[config.mk]
export PLATFORM = ihp-sg13g2
export DESIGN_NAME = chirp_frame_sequencer
export DESIGN_NICKNAME = d
export VERILOG_FILES = /design/src/rtl/chirp_frame_sequencer_pkg.sv /design/src/rtl/chirp_frame_sequencer_fifo.sv /design/src/rtl/chirp_frame_sequencer.sv
export SDC_FILE = /design/constraint.sdc
export NUM_CORES = 1
export LEC_CHECK = 0
export BUFFER_PORTS_ARGS = -buffer_cell sg13g2_buf_4
export CAP_MARGIN = 10
export CORE_MARGIN = 22
export CORE_UTILIZATION = 60
export DETAILED_ROUTE_END_ITERATION = 7
export HOLD_SLACK_MARGIN = 0.15
export PLACE_DENSITY_LB_ADDON = 0.3
export SYNTH_ARGS = -nofsm -noshare
export SYNTH_HDL_FRONTEND = slang
export SYNTH_SLANG_ARGS = --single-unit
[constraint.sdc]
create_clock -name i_clk -period 3.25 [get_ports i_clk]
set_input_delay 0.4875 -clock i_clk [delete_from_list [all_inputs] [get_ports i_clk]]
set_output_delay 0.4875 -clock i_clk [all_outputs]
set_load 0.02 [all_outputs]
[src/rtl/chirp_frame_sequencer_pkg.sv]
// chirp_seq_pkg: shared types and constants for the chirp frame sequencer.
//   seq_state_t : frame phase encoding; every chirp phase is split into an
//                 ISSUE cycle (start strobe low) and a WAIT period (until done).
//   SYNC_COUNT  : number of sync-word chirps per frame.
//   DOWN_COUNT  : number of downchirps per frame.
//   SYNC_SHIFT  : left shift applied to each sync nibble to form its symbol.
package chirp_seq_pkg;

  typedef enum logic [3:0] {
    ST_IDLE,
    ST_PRE_ISSUE,
    ST_PRE_WAIT,
    ST_SYNC_ISSUE,
    ST_SYNC_WAIT,
    ST_DOWN_ISSUE,
    ST_DOWN_WAIT,
    ST_PAY_ISSUE,
    ST_PAY_WAIT,
    ST_FIN
  } seq_state_t;

  localparam int unsigned SYNC_COUNT = 2;
  localparam int unsigned DOWN_COUNT = 2;
  localparam int unsigned SYNC_SHIFT = 3;

  function automatic logic is_issue(input seq_state_t s);
    return (s == ST_PRE_ISSUE) || (s == ST_SYNC_ISSUE) ||
           (s == ST_DOWN_ISSUE) || (s == ST_PAY_ISSUE);
  endfunction

endpackage

[src/rtl/chirp_frame_sequencer_fifo.sv]
// sym_fifo: single-clock payload symbol FIFO.
//   i_clk, i_rst     : clock, asynchronous active-high reset (flushes FIFO)
//   i_wr, i_wdata    : write request and data
//   i_rd             : pop request (ignored when empty)
//   i_clr_ovf        : clears the sticky overflow flag
//   o_rdata          : current head entry
//   o_empty, o_full  : occupancy flags
//   o_overflow       : sticky; set when a write was dropped
module sym_fifo
  import chirp_seq_pkg::*;
#(
  parameter int unsigned SYM_WIDTH  = 8,
  parameter int unsigned FIFO_DEPTH = 16
) (
  input  logic                 i_clk,
  input  logic                 i_rst,
  input  logic                 i_wr,
  input  logic [SYM_WIDTH-1:0] i_wdata,
  input  logic                 i_rd,
  input  logic                 i_clr_ovf,
  output logic [SYM_WIDTH-1:0] o_rdata,
  output logic                 o_empty,
  output logic                 o_full,
  output logic                 o_overflow
);

  localparam int unsigned ADDR_W = $clog2(FIFO_DEPTH);
  localparam int unsigned PTR_W  = ADDR_W + 1;

  logic [PTR_W-1:0]     r_wr_ptr;
  logic [PTR_W-1:0]     r_rd_ptr;
  logic [SYM_WIDTH-1:0] r_mem [FIFO_DEPTH];
  logic                 r_overflow;
  logic                 w_empty;
  logic                 w_full;
  logic                 w_rd_ok;
  logic                 w_wr_ok;

  // Extra pointer MSB distinguishes full from empty when the address bits match.
  assign w_empty = (r_wr_ptr == r_rd_ptr);
  assign w_full  = (r_wr_ptr[ADDR_W] != r_rd_ptr[ADDR_W]) &&
                   (r_wr_ptr[ADDR_W-1:0] == r_rd_ptr[ADDR_W-1:0]);
  assign w_rd_ok = i_rd && !w_empty;
  // A pop in the same cycle frees the slot, so a write at full still lands.
  assign w_wr_ok = i_wr && (!w_full || w_rd_ok);

  always_ff @(posedge i_clk or posedge i_rst) begin
    if (i_rst) begin
      r_wr_ptr   <= '0;
      r_rd_ptr   <= '0;
      r_overflow <= 1'b0;
    end else begin
      if (w_wr_ok) r_wr_ptr <= r_wr_ptr + PTR_W'(1);
      if (w_rd_ok) r_rd_ptr <= r_rd_ptr + PTR_W'(1);
      // A drop coinciding with a clear still leaves the flag set.
      if (i_wr && !w_wr_ok)  r_overflow <= 1'b1;
      else if (i_clr_ovf)    r_overflow <= 1'b0;
    end
  end

  always_ff @(posedge i_clk) begin
    if (w_wr_ok) r_mem[r_wr_ptr[ADDR_W-1:0]] <= i_wdata;
  end

  assign o_rdata    = r_mem[r_rd_ptr[ADDR_W-1:0]];
  assign o_empty    = w_empty;
  assign o_full     = w_full;
  assign o_overflow = r_overflow;

endmodule

[src/rtl/chirp_frame_sequencer.sv]
// chirp_frame_sequencer: buffers UART payload symbols and sequences one frame
// of preamble upchirps, sync chirps, downchirps and payload chirps, handshaking
// each chirp with the NCO (start strobe out, done pulse back).
//   i_clk, i_rst      : clock, asynchronous active-high reset
//   i_sym_valid_n     : active-low payload write strobe, data on i_sym
//   i_tx_start_n      : active-low frame start request (honoured in IDLE only)
//   i_pre_len         : preamble chirp count (latched at start, 0 = none)
//   i_sync_word       : two sync symbols, high nibble first, each << SYNC_SHIFT
//   i_chirp_done_n    : active-low chirp completion pulse
//   o_chirp_start_n   : active-low one-cycle chirp launch strobe
//   o_symbol          : symbol of the current chirp
//   o_downchirp       : current chirp is a downchirp
//   o_busy            : frame in progress
//   o_frame_done_n    : active-low one-cycle end-of-frame pulse
//   o_fifo_empty/full : payload buffer status
//   o_overflow        : sticky dropped-write flag, cleared on frame start
module chirp_frame_sequencer
  import chirp_seq_pkg::*;
#(
  parameter int unsigned SYM_WIDTH  = 8,
  parameter int unsigned FIFO_DEPTH = 16,
  parameter int unsigned PRE_WIDTH  = 4
) (
  input  logic                 i_clk,
  input  logic                 i_rst,
  input  logic                 i_sym_valid_n,
  input  logic [SYM_WIDTH-1:0] i_sym,
  input  logic                 i_tx_start_n,
  input  logic [PRE_WIDTH-1:0] i_pre_len,
  input  logic [7:0]           i_sync_word,
  input  logic                 i_chirp_done_n,
  output logic                 o_chirp_start_n,
  output logic [SYM_WIDTH-1:0] o_symbol,
  output logic                 o_downchirp,
  output logic                 o_busy,
  output logic                 o_frame_done_n,
  output logic                 o_fifo_empty,
  output logic                 o_fifo_full,
  output logic                 o_overflow
);

  localparam int unsigned CNT_W = (PRE_WIDTH > 2) ? PRE_WIDTH : 2;

  seq_state_t           r_state;
  seq_state_t           w_state_next;
  logic [CNT_W-1:0]     r_cnt;
  logic [CNT_W-1:0]     w_cnt_next;
  logic [PRE_WIDTH-1:0] r_pre_len;
  logic                 r_chirp_start_n;
  logic [SYM_WIDTH-1:0] r_symbol;
  logic                 r_downchirp;
  logic                 r_busy;
  logic                 r_frame_done_n;

  logic                 w_start;
  logic                 w_done;
  logic                 w_pop;
  logic                 w_issue_next;
  logic [SYM_WIDTH-1:0] w_sym_next;
  logic                 w_down_next;
  logic [SYM_WIDTH-1:0] w_fifo_rdata;
  logic                 w_fifo_empty;
  logic [SYNC_SHIFT+3:0] w_sync_hi;
  logic [SYNC_SHIFT+3:0] w_sync_lo;

  assign w_start   = !i_tx_start_n && (r_state == ST_IDLE);
  assign w_done    = !i_chirp_done_n;
  // The head was already captured into o_symbol on entry to ISSUE.
  assign w_pop     = (r_state == ST_PAY_ISSUE);
  assign w_sync_hi = {i_sync_word[7:4], {SYNC_SHIFT{1'b0}}};
  assign w_sync_lo = {i_sync_word[3:0], {SYNC_SHIFT{1'b0}}};

  sym_fifo #(
    .SYM_WIDTH  (SYM_WIDTH),
    .FIFO_DEPTH (FIFO_DEPTH)
  ) u_fifo (
    .i_clk      (i_clk),
    .i_rst      (i_rst),
    .i_wr       (!i_sym_valid_n),
    .i_wdata    (i_sym),
    .i_rd       (w_pop),
    .i_clr_ovf  (w_start),
    .o_rdata    (w_fifo_rdata),
    .o_empty    (w_fifo_empty),
    .o_full     (o_fifo_full),
    .o_overflow (o_overflow)
  );

  // Next state and per-phase chirp counter. Done is only acted on in WAIT states.
  always_comb begin
    w_state_next = r_state;
    w_cnt_next   = r_cnt;
    unique case (r_state)
      ST_IDLE: begin
        if (w_start) begin
          w_cnt_next   = '0;
          w_state_next = (i_pre_len != '0) ? ST_PRE_ISSUE : ST_SYNC_ISSUE;
        end
      end
      ST_PRE_ISSUE:  w_state_next = ST_PRE_WAIT;
      ST_PRE_WAIT: begin
        if (w_done) begin
          if ((r_cnt + CNT_W'(1)) == CNT_W'(r_pre_len)) begin
            w_cnt_next   = '0;
            w_state_next = ST_SYNC_ISSUE;
          end else begin
            w_cnt_next   = r_cnt + CNT_W'(1);
            w_state_next = ST_PRE_ISSUE;
          end
        end
      end
      ST_SYNC_ISSUE: w_state_next = ST_SYNC_WAIT;
      ST_SYNC_WAIT: begin
        if (w_done) begin
          if (r_cnt == CNT_W'(SYNC_COUNT - 1)) begin
            w_cnt_next   = '0;
            w_state_next = ST_DOWN_ISSUE;
          end else begin
            w_cnt_next   = r_cnt + CNT_W'(1);
            w_state_next = ST_SYNC_ISSUE;
          end
        end
      end
      ST_DOWN_ISSUE: w_state_next = ST_DOWN_WAIT;
      ST_DOWN_WAIT: begin
        if (w_done) begin
          if (r_cnt == CNT_W'(DOWN_COUNT - 1)) begin
            w_cnt_next   = '0;
            w_state_next = w_fifo_empty ? ST_FIN : ST_PAY_ISSUE;
          end else begin
            w_cnt_next   = r_cnt + CNT_W'(1);
            w_state_next = ST_DOWN_ISSUE;
          end
        end
      end
      ST_PAY_ISSUE:  w_state_next = ST_PAY_WAIT;
      ST_PAY_WAIT: begin
        if (w_done) w_state_next = w_fifo_empty ? ST_FIN : ST_PAY_ISSUE;
      end
      ST_FIN:        w_state_next = ST_IDLE;
      default:       w_state_next = ST_IDLE;
    endcase
  end

  // Symbol for the chirp about to be issued; sync uses the counter LSB to
  // pick the high nibble first.
  always_comb begin
    w_issue_next = is_issue(w_state_next);
    w_sym_next   = '0;
    w_down_next  = 1'b0;
    case (w_state_next)
      ST_SYNC_ISSUE: w_sym_next  = w_cnt_next[0] ? SYM_WIDTH'(w_sync_lo)
                                                 : SYM_WIDTH'(w_sync_hi);
      ST_DOWN_ISSUE: w_down_next = 1'b1;
      ST_PAY_ISSUE:  w_sym_next  = w_fifo_rdata;
      default:       ;
    endcase
  end

  // Outputs are registered from the next-state decode so they line up with
  // the state they describe.
  always_ff @(posedge i_clk or posedge i_rst) begin
    if (i_rst) begin
      r_state         <= ST_IDLE;
      r_cnt           <= '0;
      r_pre_len       <= '0;
      r_chirp_start_n <= 1'b1;
      r_symbol        <= '0;
      r_downchirp     <= 1'b0;
      r_busy          <= 1'b0;
      r_frame_done_n  <= 1'b1;
    end else begin
      r_state         <= w_state_next;
      r_cnt           <= w_cnt_next;
      if (w_start) r_pre_len <= i_pre_len;
      r_chirp_start_n <= !w_issue_next;
      if (w_issue_next) begin
        r_symbol    <= w_sym_next;
        r_downchirp <= w_down_next;
      end
      r_busy          <= (w_state_next != ST_IDLE) && (w_state_next != ST_FIN);
      r_frame_done_n  <= (w_state_next != ST_FIN);
    end
  end

  assign o_chirp_start_n = r_chirp_start_n;
  assign o_symbol        = r_symbol;
  assign o_downchirp     = r_downchirp;
  assign o_busy          = r_busy;
  assign o_frame_done_n  = r_frame_done_n;
  assign o_fifo_empty    = w_fifo_empty;

endmodule

Word level (Yosys, flattened, before mapping)
Memory sizes are Yosys's and may differ from the RTL's.
Index checks and enable logic that the tools add are counted.
{"block": "op_classes", "muxes": 24, "n_eq_ne": 21, "n_reduce_logical": 23, "addsub": 3}
{"cell": "$mux 4", "n": 12}
{"cell": "$pmux 4 s9", "n": 1}
{"cell": "$eq 4x3->1 const B", "n": 6}
{"cell": "$pmux 8 s2", "n": 1}
{"cell": "$eq 4x1->1 const B", "n": 3}
{"cell": "$eq 4x2->1 const B", "n": 3}
{"cell": "$pmux 4 s3", "n": 1}
{"cell": "$add 5x1->5 const B", "n": 2}
{"cell": "$eq 4x4->1", "n": 2}
{"cell": "$reduce_bool 4->1", "n": 2}
{"cell": "$mux 7", "n": 1}
{"cell": "$logic_and 1x1->1", "n": 6}
{"cell": "$logic_not 1->1", "n": 6}
{"cell": "$eq 5x5->1", "n": 1}
{"cell": "$mux 1", "n": 5}
{"cell": "$add 4x1->4 const B", "n": 1}
{"cell": "$eq 4x4->1 const B", "n": 1}
{"cell": "$logic_not 4->1", "n": 1}
{"cell": "$logic_or 1x1->1", "n": 4}
{"cell": "$mux 2", "n": 2}
{"cell": "$ne 2x2->1 const B", "n": 2}
{"cell": "$ne 4x4->1 const B", "n": 1}
{"cell": "$reduce_and 4->1", "n": 1}
{"cell": "$mux 3", "n": 1}
{"cell": "5 further kinds", "n": 5}
{"block": "word_totals", "inputBits": 25, "n_memories": 1, "ff_bits": 35, "elab_cells": 84, "ramBits": 128, "output_inout_bits": 15}
{"memory": "u_fifo.r_mem", "depth": 16, "word_bits": 8, "rd": 1, "rd_ports_with_merged_regs": 0, "wr": 1, "line": "chirp_frame_sequencer_fifo.sv:32", "text": "logic [SYM_WIDTH-1:0] r_mem [FIFO_DEPTH];"}

Depth between registers and ports, before layout
{"block": "logic_depth", "ltp_word": 10, "depth_mapped": 11, "depth_no_buf": 8}

By module
Synthesis repeated with hierarchy kept, for this count alone.
{"block": "unflattened", "cells_unflattened": 600, "hier_area_um2": 14692.6}
{"mod": "sym_fifo", "seq_area_each_um2": 6809.4, "instances": 1, "cells_each": 433, "area_each_um2": 12069.0}
{"mod": "chirp_frame_sequencer", "seq_area_each_um2": 1175.7, "instances": 1, "cells_each": 167, "area_each_um2": 2623.5}

Worst setup path after synthesis
No wires, ideal clock.
{"block": "synth_path", "kind": "in2reg", "from": "input port i_chirp_done_n", "to": "register r_symbol[3], in the netlist o_symbol[3]", "path_stages": 8, "arrival_time_ns": 1.311, "setup_time_ns": 0.128, "required_time_ns": 3.122, "path_slack_ns": 1.811, "path_buffers": 2, "cell_sequence": "buf_2 or4_1 a21o_1 o21ai_1 nand2b_2 buf_8 nand2_1 o21ai_1"}
{"block": "synth_via", "elab_chain_len": 6, "word_cells_on_any_way": 17, "classes_between": "eq/ne: 4; mux: 10; reduce/logical: 3"}
{"element": "start, declared", "line": "chirp_frame_sequencer.sv:31", "text": "input logic i_chirp_done_n,"}
{"element": "$mux 4 (on tied branches)"}
{"element": "$pmux 4 s9 (*)", "line": "chirp_frame_sequencer.sv:93", "text": "unique case (r_state)"}
{"element": "via w_state_next[3]", "line": "chirp_frame_sequencer.sv:45", "text": "seq_state_t w_state_next;"}
{"element": "$eq 4x1->1 or $eq 4x2->1 (tied branches)", "line": "chirp_frame_sequencer_pkg.sv:27, chirp_frame_sequencer.sv:151"}
{"element": "$logic_or 1x1->1 (2 in series)", "line": "chirp_frame_sequencer_pkg.sv:27", "text": "return (s == ST_PRE_ISSUE) || (s == ST_SYNC_ISSUE) ||"}
{"element": "$logic_or 1x1->1", "line": "chirp_frame_sequencer_pkg.sv:28", "text": "(s == ST_DOWN_ISSUE) || (s == ST_PAY_ISSUE);"}
{"element": "end signal, assigned", "line": "chirp_frame_sequencer.sv:178", "text": "r_symbol <= w_sym_next;"}
{"element": "end, declared", "line": "chirp_frame_sequencer.sv:50", "text": "logic [SYM_WIDTH-1:0] r_symbol;"}
The timed path passes the listed nets; every way through them passes the cells marked *. The select of a mux whose other input is x is not followed.
A chain may end at the register's enable or synchronous reset.

Worst setup path after layout
{"block": "layout_path", "from": "register r_state[2]", "to": "memory u_fifo.r_mem[11][3]"}
{"block": "layout_via", "elab_chain_len": 6}
{"element": "start, declared", "line": "chirp_frame_sequencer.sv:44", "text": "seq_state_t r_state;"}
{"element": "start signal, assigned", "line": "chirp_frame_sequencer.sv:173", "text": "r_state <= w_state_next;"}
{"element": "$eq 4x3->1", "line": "chirp_frame_sequencer.sv:69", "text": "assign w_pop = (r_state == ST_PAY_ISSUE);"}
{"element": "$logic_and 1x1->1", "line": "chirp_frame_sequencer_fifo.sv:43", "text": "assign w_rd_ok = i_rd && !w_empty;"}
{"element": "$logic_or 1x1->1", "line": "chirp_frame_sequencer_fifo.sv:45", "text": "assign w_wr_ok = i_wr && (!w_full || w_rd_ok);"}
{"element": "$logic_and 1x1->1", "line": "chirp_frame_sequencer_fifo.sv:45"}
{"element": "$mux 1", "line": "chirp_frame_sequencer_fifo.sv:62", "text": "if (w_wr_ok) r_mem[r_wr_ptr[ADDR_W-1:0]] <= i_wdata;"}
{"element": "$mux 1 (implied by the code)", "line": "chirp_frame_sequencer_fifo.sv:62"}
{"element": "end, declared", "line": "chirp_frame_sequencer_fifo.sv:32"}
Every way passes these cells.

==> run_summary.xml <==
<?xml version="1.0" encoding="UTF-8"?>
<metrics>
  <group name="run_status">
    <metric name="outcome" unit="">complete, but fails checks</metric>
    <metric name="violations" unit="">max-fanout violations</metric>
  </group>
  <group name="die">
    <metric name="well_tap_count" unit="">0</metric>
    <metric name="row_count" unit="">41</metric>
    <metric name="dieWidth" unit="um">200.0</metric>
    <metric name="die_height" unit="um">200.0</metric>
    <metric name="floorplan.io_pins" unit="">40</metric>
    <metric name="floorplan.core_area" unit="um2">24100</metric>
    <metric name="floorplan.die_area" unit="um2">39990</metric>
    <metric name="initial_utilization" unit="">0.6056</metric>
  </group>
  <group name="global_route">
    <metric name="gr-total-overflow" unit="">0</metric>
    <metric name="grt_antenna_before_repair" unit="">0</metric>
    <metric name="grt_util_all_layers" unit="">0.08442</metric>
    <metric name="pin_count_of_the_biggest_net_entering_global_routing" unit="">17</metric>
    <metric name="number_of_global_route_vias_before_repair" unit="">5372</metric>
    <metric name="grt_first_pass_wirelength" unit="um">38010</metric>
  </group>
  <group name="power">
    <metric name="netSwitchingPower" unit="mW">1.985</metric>
    <metric name="switching_share" unit="">0.2290</metric>
    <metric name="p_seq_frac" unit="">0.495</metric>
    <metric name="leakagePower" unit="nW">568.7</metric>
    <metric name="power.density_cell_area" unit="nW/um2">505.3</metric>
    <metric name="clock_power_share" unit="">0.244</metric>
    <metric name="pwr-share-comb" unit="">0.261</metric>
    <metric name="vdd.ir_drop.worst" unit="mV">7.253</metric>
    <metric name="internal_power" unit="mW">6.685</metric>
  </group>
  <group name="synth">
    <metric name="combinational_family_with_the_most_area_after_synthesis" unit="">multiplexers</metric>
    <metric name="yosys.area_share.simple" unit="">0.07508</metric>
    <metric name="synth_xor_xnor_area_share" unit="">0.01889</metric>
    <metric name="netlist_area_before_placement" unit="um2">14600</metric>
    <metric name="yosys-mux-area-fraction" unit="">0.2553</metric>
    <metric name="post_synthesis_sequential_element_count" unit="">163</metric>
    <metric name="synth-seq-area-share" unit="">0.5471</metric>
    <metric name="synth_area_per_cell" unit="um2">23.73</metric>
    <metric name="ys_types" unit="">37</metric>
    <metric name="synth-warning-count" unit="">1</metric>
    <metric name="synthesis.instances" unit="">615</metric>
    <metric name="compound_gate_portion_of_the_synthesized_area" unit="">0.04410</metric>
    <metric name="synth_top_flop_cell" unit="">sg13g2_dfrbpq_1</metric>
  </group>
  <group name="worst_setup_path">
    <metric name="critical_path.endpoint_type" unit="">register</metric>
    <metric name="timing.critical_path.fanout_max" unit="">8</metric>
    <metric name="crit_arrival" unit="ps">2190</metric>
    <metric name="worstRegToRegCells" unit="">7</metric>
    <metric name="cp_num_buf_inv" unit="">0</metric>
    <metric name="timing.setup.critical_path_class" unit="">register to register</metric>
    <metric name="critPathMaxStageDelay" unit="ps">540</metric>
    <metric name="crit_slowest_cell" unit="">sg13g2_nor2b_1</metric>
    <metric name="r2r_start" unit="">r_state[2]</metric>
    <metric name="startpoint_type" unit="">register</metric>
    <metric name="cp_cell_sequence" unit="">nand3b_1 -&gt; nor2_1 -&gt; nor3_2 -&gt; nor2_2 -&gt; nand3_1 -&gt; nor2b_1 -&gt; mux2_1</metric>
    <metric name="reg2reg_to" unit="">u_fifo.r_mem[11][3]</metric>
    <metric name="crit_required" unit="ps">3500</metric>
    <metric name="crit_family" unit="">simple AND/OR/NAND/NOR gates</metric>
    <metric name="worst_case_register_to_register_setup_slack" unit="ps">1310</metric>
  </group>
  <group name="clock_tree">
    <metric name="cts_hold_repair.buffers" unit="">0</metric>
    <metric name="clk_latency" unit="ps">370</metric>
    <metric name="cts.htree.levels" unit="">5</metric>
    <metric name="cts_root_buf" unit="">sg13g2_buf_8</metric>
    <metric name="clk_pin_slew_worst_paths" unit="ps">30</metric>
    <metric name="total_setup_buffers_inserted_after_cts" unit="">0</metric>
    <metric name="tritoncts" unit="">built</metric>
    <metric name="cts_inserted_buffers" unit="">49</metric>
    <metric name="ctsResizeCount" unit="">0</metric>
    <metric name="clock-sinks" unit="">163</metric>
    <metric name="clock_path_buffers" unit="">3</metric>
  </group>
  <group name="drt">
    <metric name="drt_drc_violations_left" unit="">0</metric>
    <metric name="finalWirelength" unit="um">24660</metric>
    <metric name="detail_route.iter0.violations" unit="">261</metric>
    <metric name="drt.antenna.violating_nets" unit="">0</metric>
    <metric name="first_pass_iters" unit="">5</metric>
    <metric name="vias" unit="">5145</metric>
    <metric name="vias_per_cell" unit="">6.313</metric>
    <metric name="avgRoutedWirePerCell" unit="um">30.26</metric>
  </group>
  <group name="place">
    <metric name="numPortBuffers" unit="">39</metric>
    <metric name="global_placer_s_final_weighted_congestion" unit="">0.5102</metric>
    <metric name="detailedPlacementHpwl" unit="um">17920</metric>
  </group>
  <group name="layout">
    <metric name="area_growth_syn_to_layout" unit="%">17.55</metric>
    <metric name="insertedDiodeCount" unit="">0</metric>
    <metric name="final_nets" unit="">839</metric>
    <metric name="layout.filler_cells" unit="">1004</metric>
    <metric name="layout-drive-gt1-share" unit="">0.1178</metric>
    <metric name="final_util" unit="">0.7119</metric>
  </group>
  <group name="worst_hold_path">
    <metric name="hold_start" unit="">u_fifo.r_rd_ptr[4]</metric>
    <metric name="worst_hold_path.endpoint" unit="">u_fifo.r_rd_ptr[4]</metric>
    <metric name="cell_depth_of_the_worst_min_delay_path" unit="">1</metric>
    <metric name="min_path_type" unit="">register to register</metric>
  </group>
  <group name="timing">
    <metric name="timing.fmax" unit="GHz">0.5156</metric>
    <metric name="fin_tns_setup" unit="ps">0</metric>
    <metric name="finalSetupViolCount" unit="">0</metric>
    <metric name="grt_setup_unrepaired" unit="">no</metric>
    <metric name="period_minus_slack" unit="ps">1940</metric>
    <metric name="pins_over_their_fanout_limit" unit="">1</metric>
    <metric name="drv_slew" unit="">0</metric>
    <metric name="slew_headroom" unit="">0.7679</metric>
    <metric name="min_period_over_period" unit="">0.5968</metric>
    <metric name="max_slew.worst_pin.slew" unit="ps">582.0</metric>
    <metric name="timing.final.hold_violations" unit="">0</metric>
    <metric name="final.setup_skew" unit="ps">3.520</metric>
  </group>
  <group name="run">
    <metric name="cap_violations" unit="">0</metric>
  </group>
</metrics>
[through the flow]
| stage | std cells | hold slack (ps) | setup WS (ps) | area (um2) | power [mW] |
|---|---|---|---|---|---|
| global route | 815 | 289.4 | 1141 | 17160 | 9.017 |
| CTS | 815 | 283.6 | 1268 | 17160 | 8.690 |
| global placement | 763 | 276.3 | 1382 | 15640 | 6.453 |
| finish | 815 | 280.3 | 1310 | 17160 | 8.671 |
| floorplan | 742 | 263.8 | 1811 | 15520 | 6.103 |
| detailed placement | 763 | 280.8 | 1286 | 15640 | 6.552 |
[placed cells by master (no fill, tap or decap), drive strengths merged, types with 12 or more instances in the layout]
cell type	netlist	final
nor2	17	17
nand2	33	33
nand3	15	15
mux2	134	134
buf	63	133
dfrbpq	163	163
o21ai	21	21
nor2b	12	12
mux4	34	34
a21oi	19	19
tiehi	1	128
inv	16	19
xnor2	12	12
[worst max path at each step]
stage	start	endpoint	slack, ps	depth (start not counted)
finish	r_state[2]	u_fifo.r_mem[11][3]	1310	7
global route	r_state[2]	u_fifo.r_mem[11][1]	1140	7
CTS	r_state[2]	u_fifo.r_mem[11][7]	1270	7
detailed placement	r_state[2]	u_fifo.r_mem[11][3]	1290	7
global placement	r_state[2]	u_fifo.r_mem[15][7]	1380	8
floorplan	i_chirp_done_n	o_symbol[3]	1810	8
[worst register-to-register path, stage by stage, from the launching register on]
cell and delay (ps):
sg13g2_dfrbpq_1 220, sg13g2_nand3b_1 220, sg13g2_nor2_1 120, sg13g2_nor3_2 80
sg13g2_nor2_2 110, sg13g2_nand3_1 260, sg13g2_nor2b_1 540, sg13g2_mux2_1 270
[logic make-up (layout without fill, tap and decap cells)]
kind of cell,after synthesis,in the layout
mux,168,168
flops,163,163
simple gates,122,122
buf+inv,79,152
compound gates,63,63
xor+xnor,19,19
other cells,1,128
[final cells by class]
| type | count | area, um2 | area share |
|---|---|---|---|
| inverters | 16 | 88.91 | 0.005181 |
| tie cells | 128 | 929.0 | 0.05414 |
| clock buffers | 49 | 1504 | 0.08766 |
| clock inverters | 3 | 16.33 | 0.0009517 |
| repair buffers | 84 | 892.7 | 0.05202 |
| flip-flops and latches | 163 | 7985 | 0.4654 |
| multi-input cells | 372 | 5743 | 0.3347 |
[Yosys cell counts, types with 2 or more instances]
cell type	instances	area, um2
sg13g2_nand2_1	33	239.5
sg13g2_buf_1	21	152.4
sg13g2_a221oi_1	4	58.06
sg13g2_nor3_1	5	45.36
sg13g2_buf_4	20	290.3
sg13g2_and2_1	7	63.50
sg13g2_mux2_1	134	2431
sg13g2_nand4_1	2	21.77
sg13g2_or2_1	8	72.58
sg13g2_buf_8	9	212.3
sg13g2_xor2_1	7	101.6
sg13g2_mux4_1	34	1295
sg13g2_o21ai_1	21	190.5
sg13g2_dfrbpq_1	163	7985
sg13g2_nand2b_2	2	29.03
sg13g2_a21o_1	9	114.3
sg13g2_a22oi_1	10	108.5
sg13g2_or3_1	2	25.40
sg13g2_nor2_1	15	108.9
sg13g2_nand3_1	15	136.1
sg13g2_inv_1	15	81.65
sg13g2_a21oi_1	19	172.4
sg13g2_nor2b_1	12	108.9
sg13g2_nor2_2	2	21.77
sg13g2_buf_2	13	117.9
sg13g2_nand2b_1	8	72.58
sg13g2_nor4_1	4	43.55
sg13g2_xnor2_1	12	174.2
[registers in the layout, summed over array words and instances (netlist names), 4 cells and up]
name / cells
o_symbol: 8
r_cnt: 4
r_pre_len: 4
r_state: 4
u_fifo.r_mem: 128
u_fifo.r_rd_ptr: 5
u_fifo.r_wr_ptr: 5
[layer usage]
metal | track usage | vias up | routed length [um]
Metal5 | 0 | - | 26
Metal4 | 0.001578 | 6 | 801
Metal3 | 0.1278 | 145 | 10580
Metal2 | 0.2189 | 2371 | 13250
Metal1 | - | 2623 | -
[power groups by stage]
stage	registers [mW]	clock network [mW]	logic (mW)
2_1_floorplan	4.18	0	1.92
3_3_place_gp	4.28	0	2.18
3_5_place_dp	4.31	0	2.24
4_1_cts	4.29	2.13	2.26
5_1_grt	4.36	2.22	2.44
6_report	4.29	2.12	2.26
Note: power is estimated with default switching activity, not from simulation.
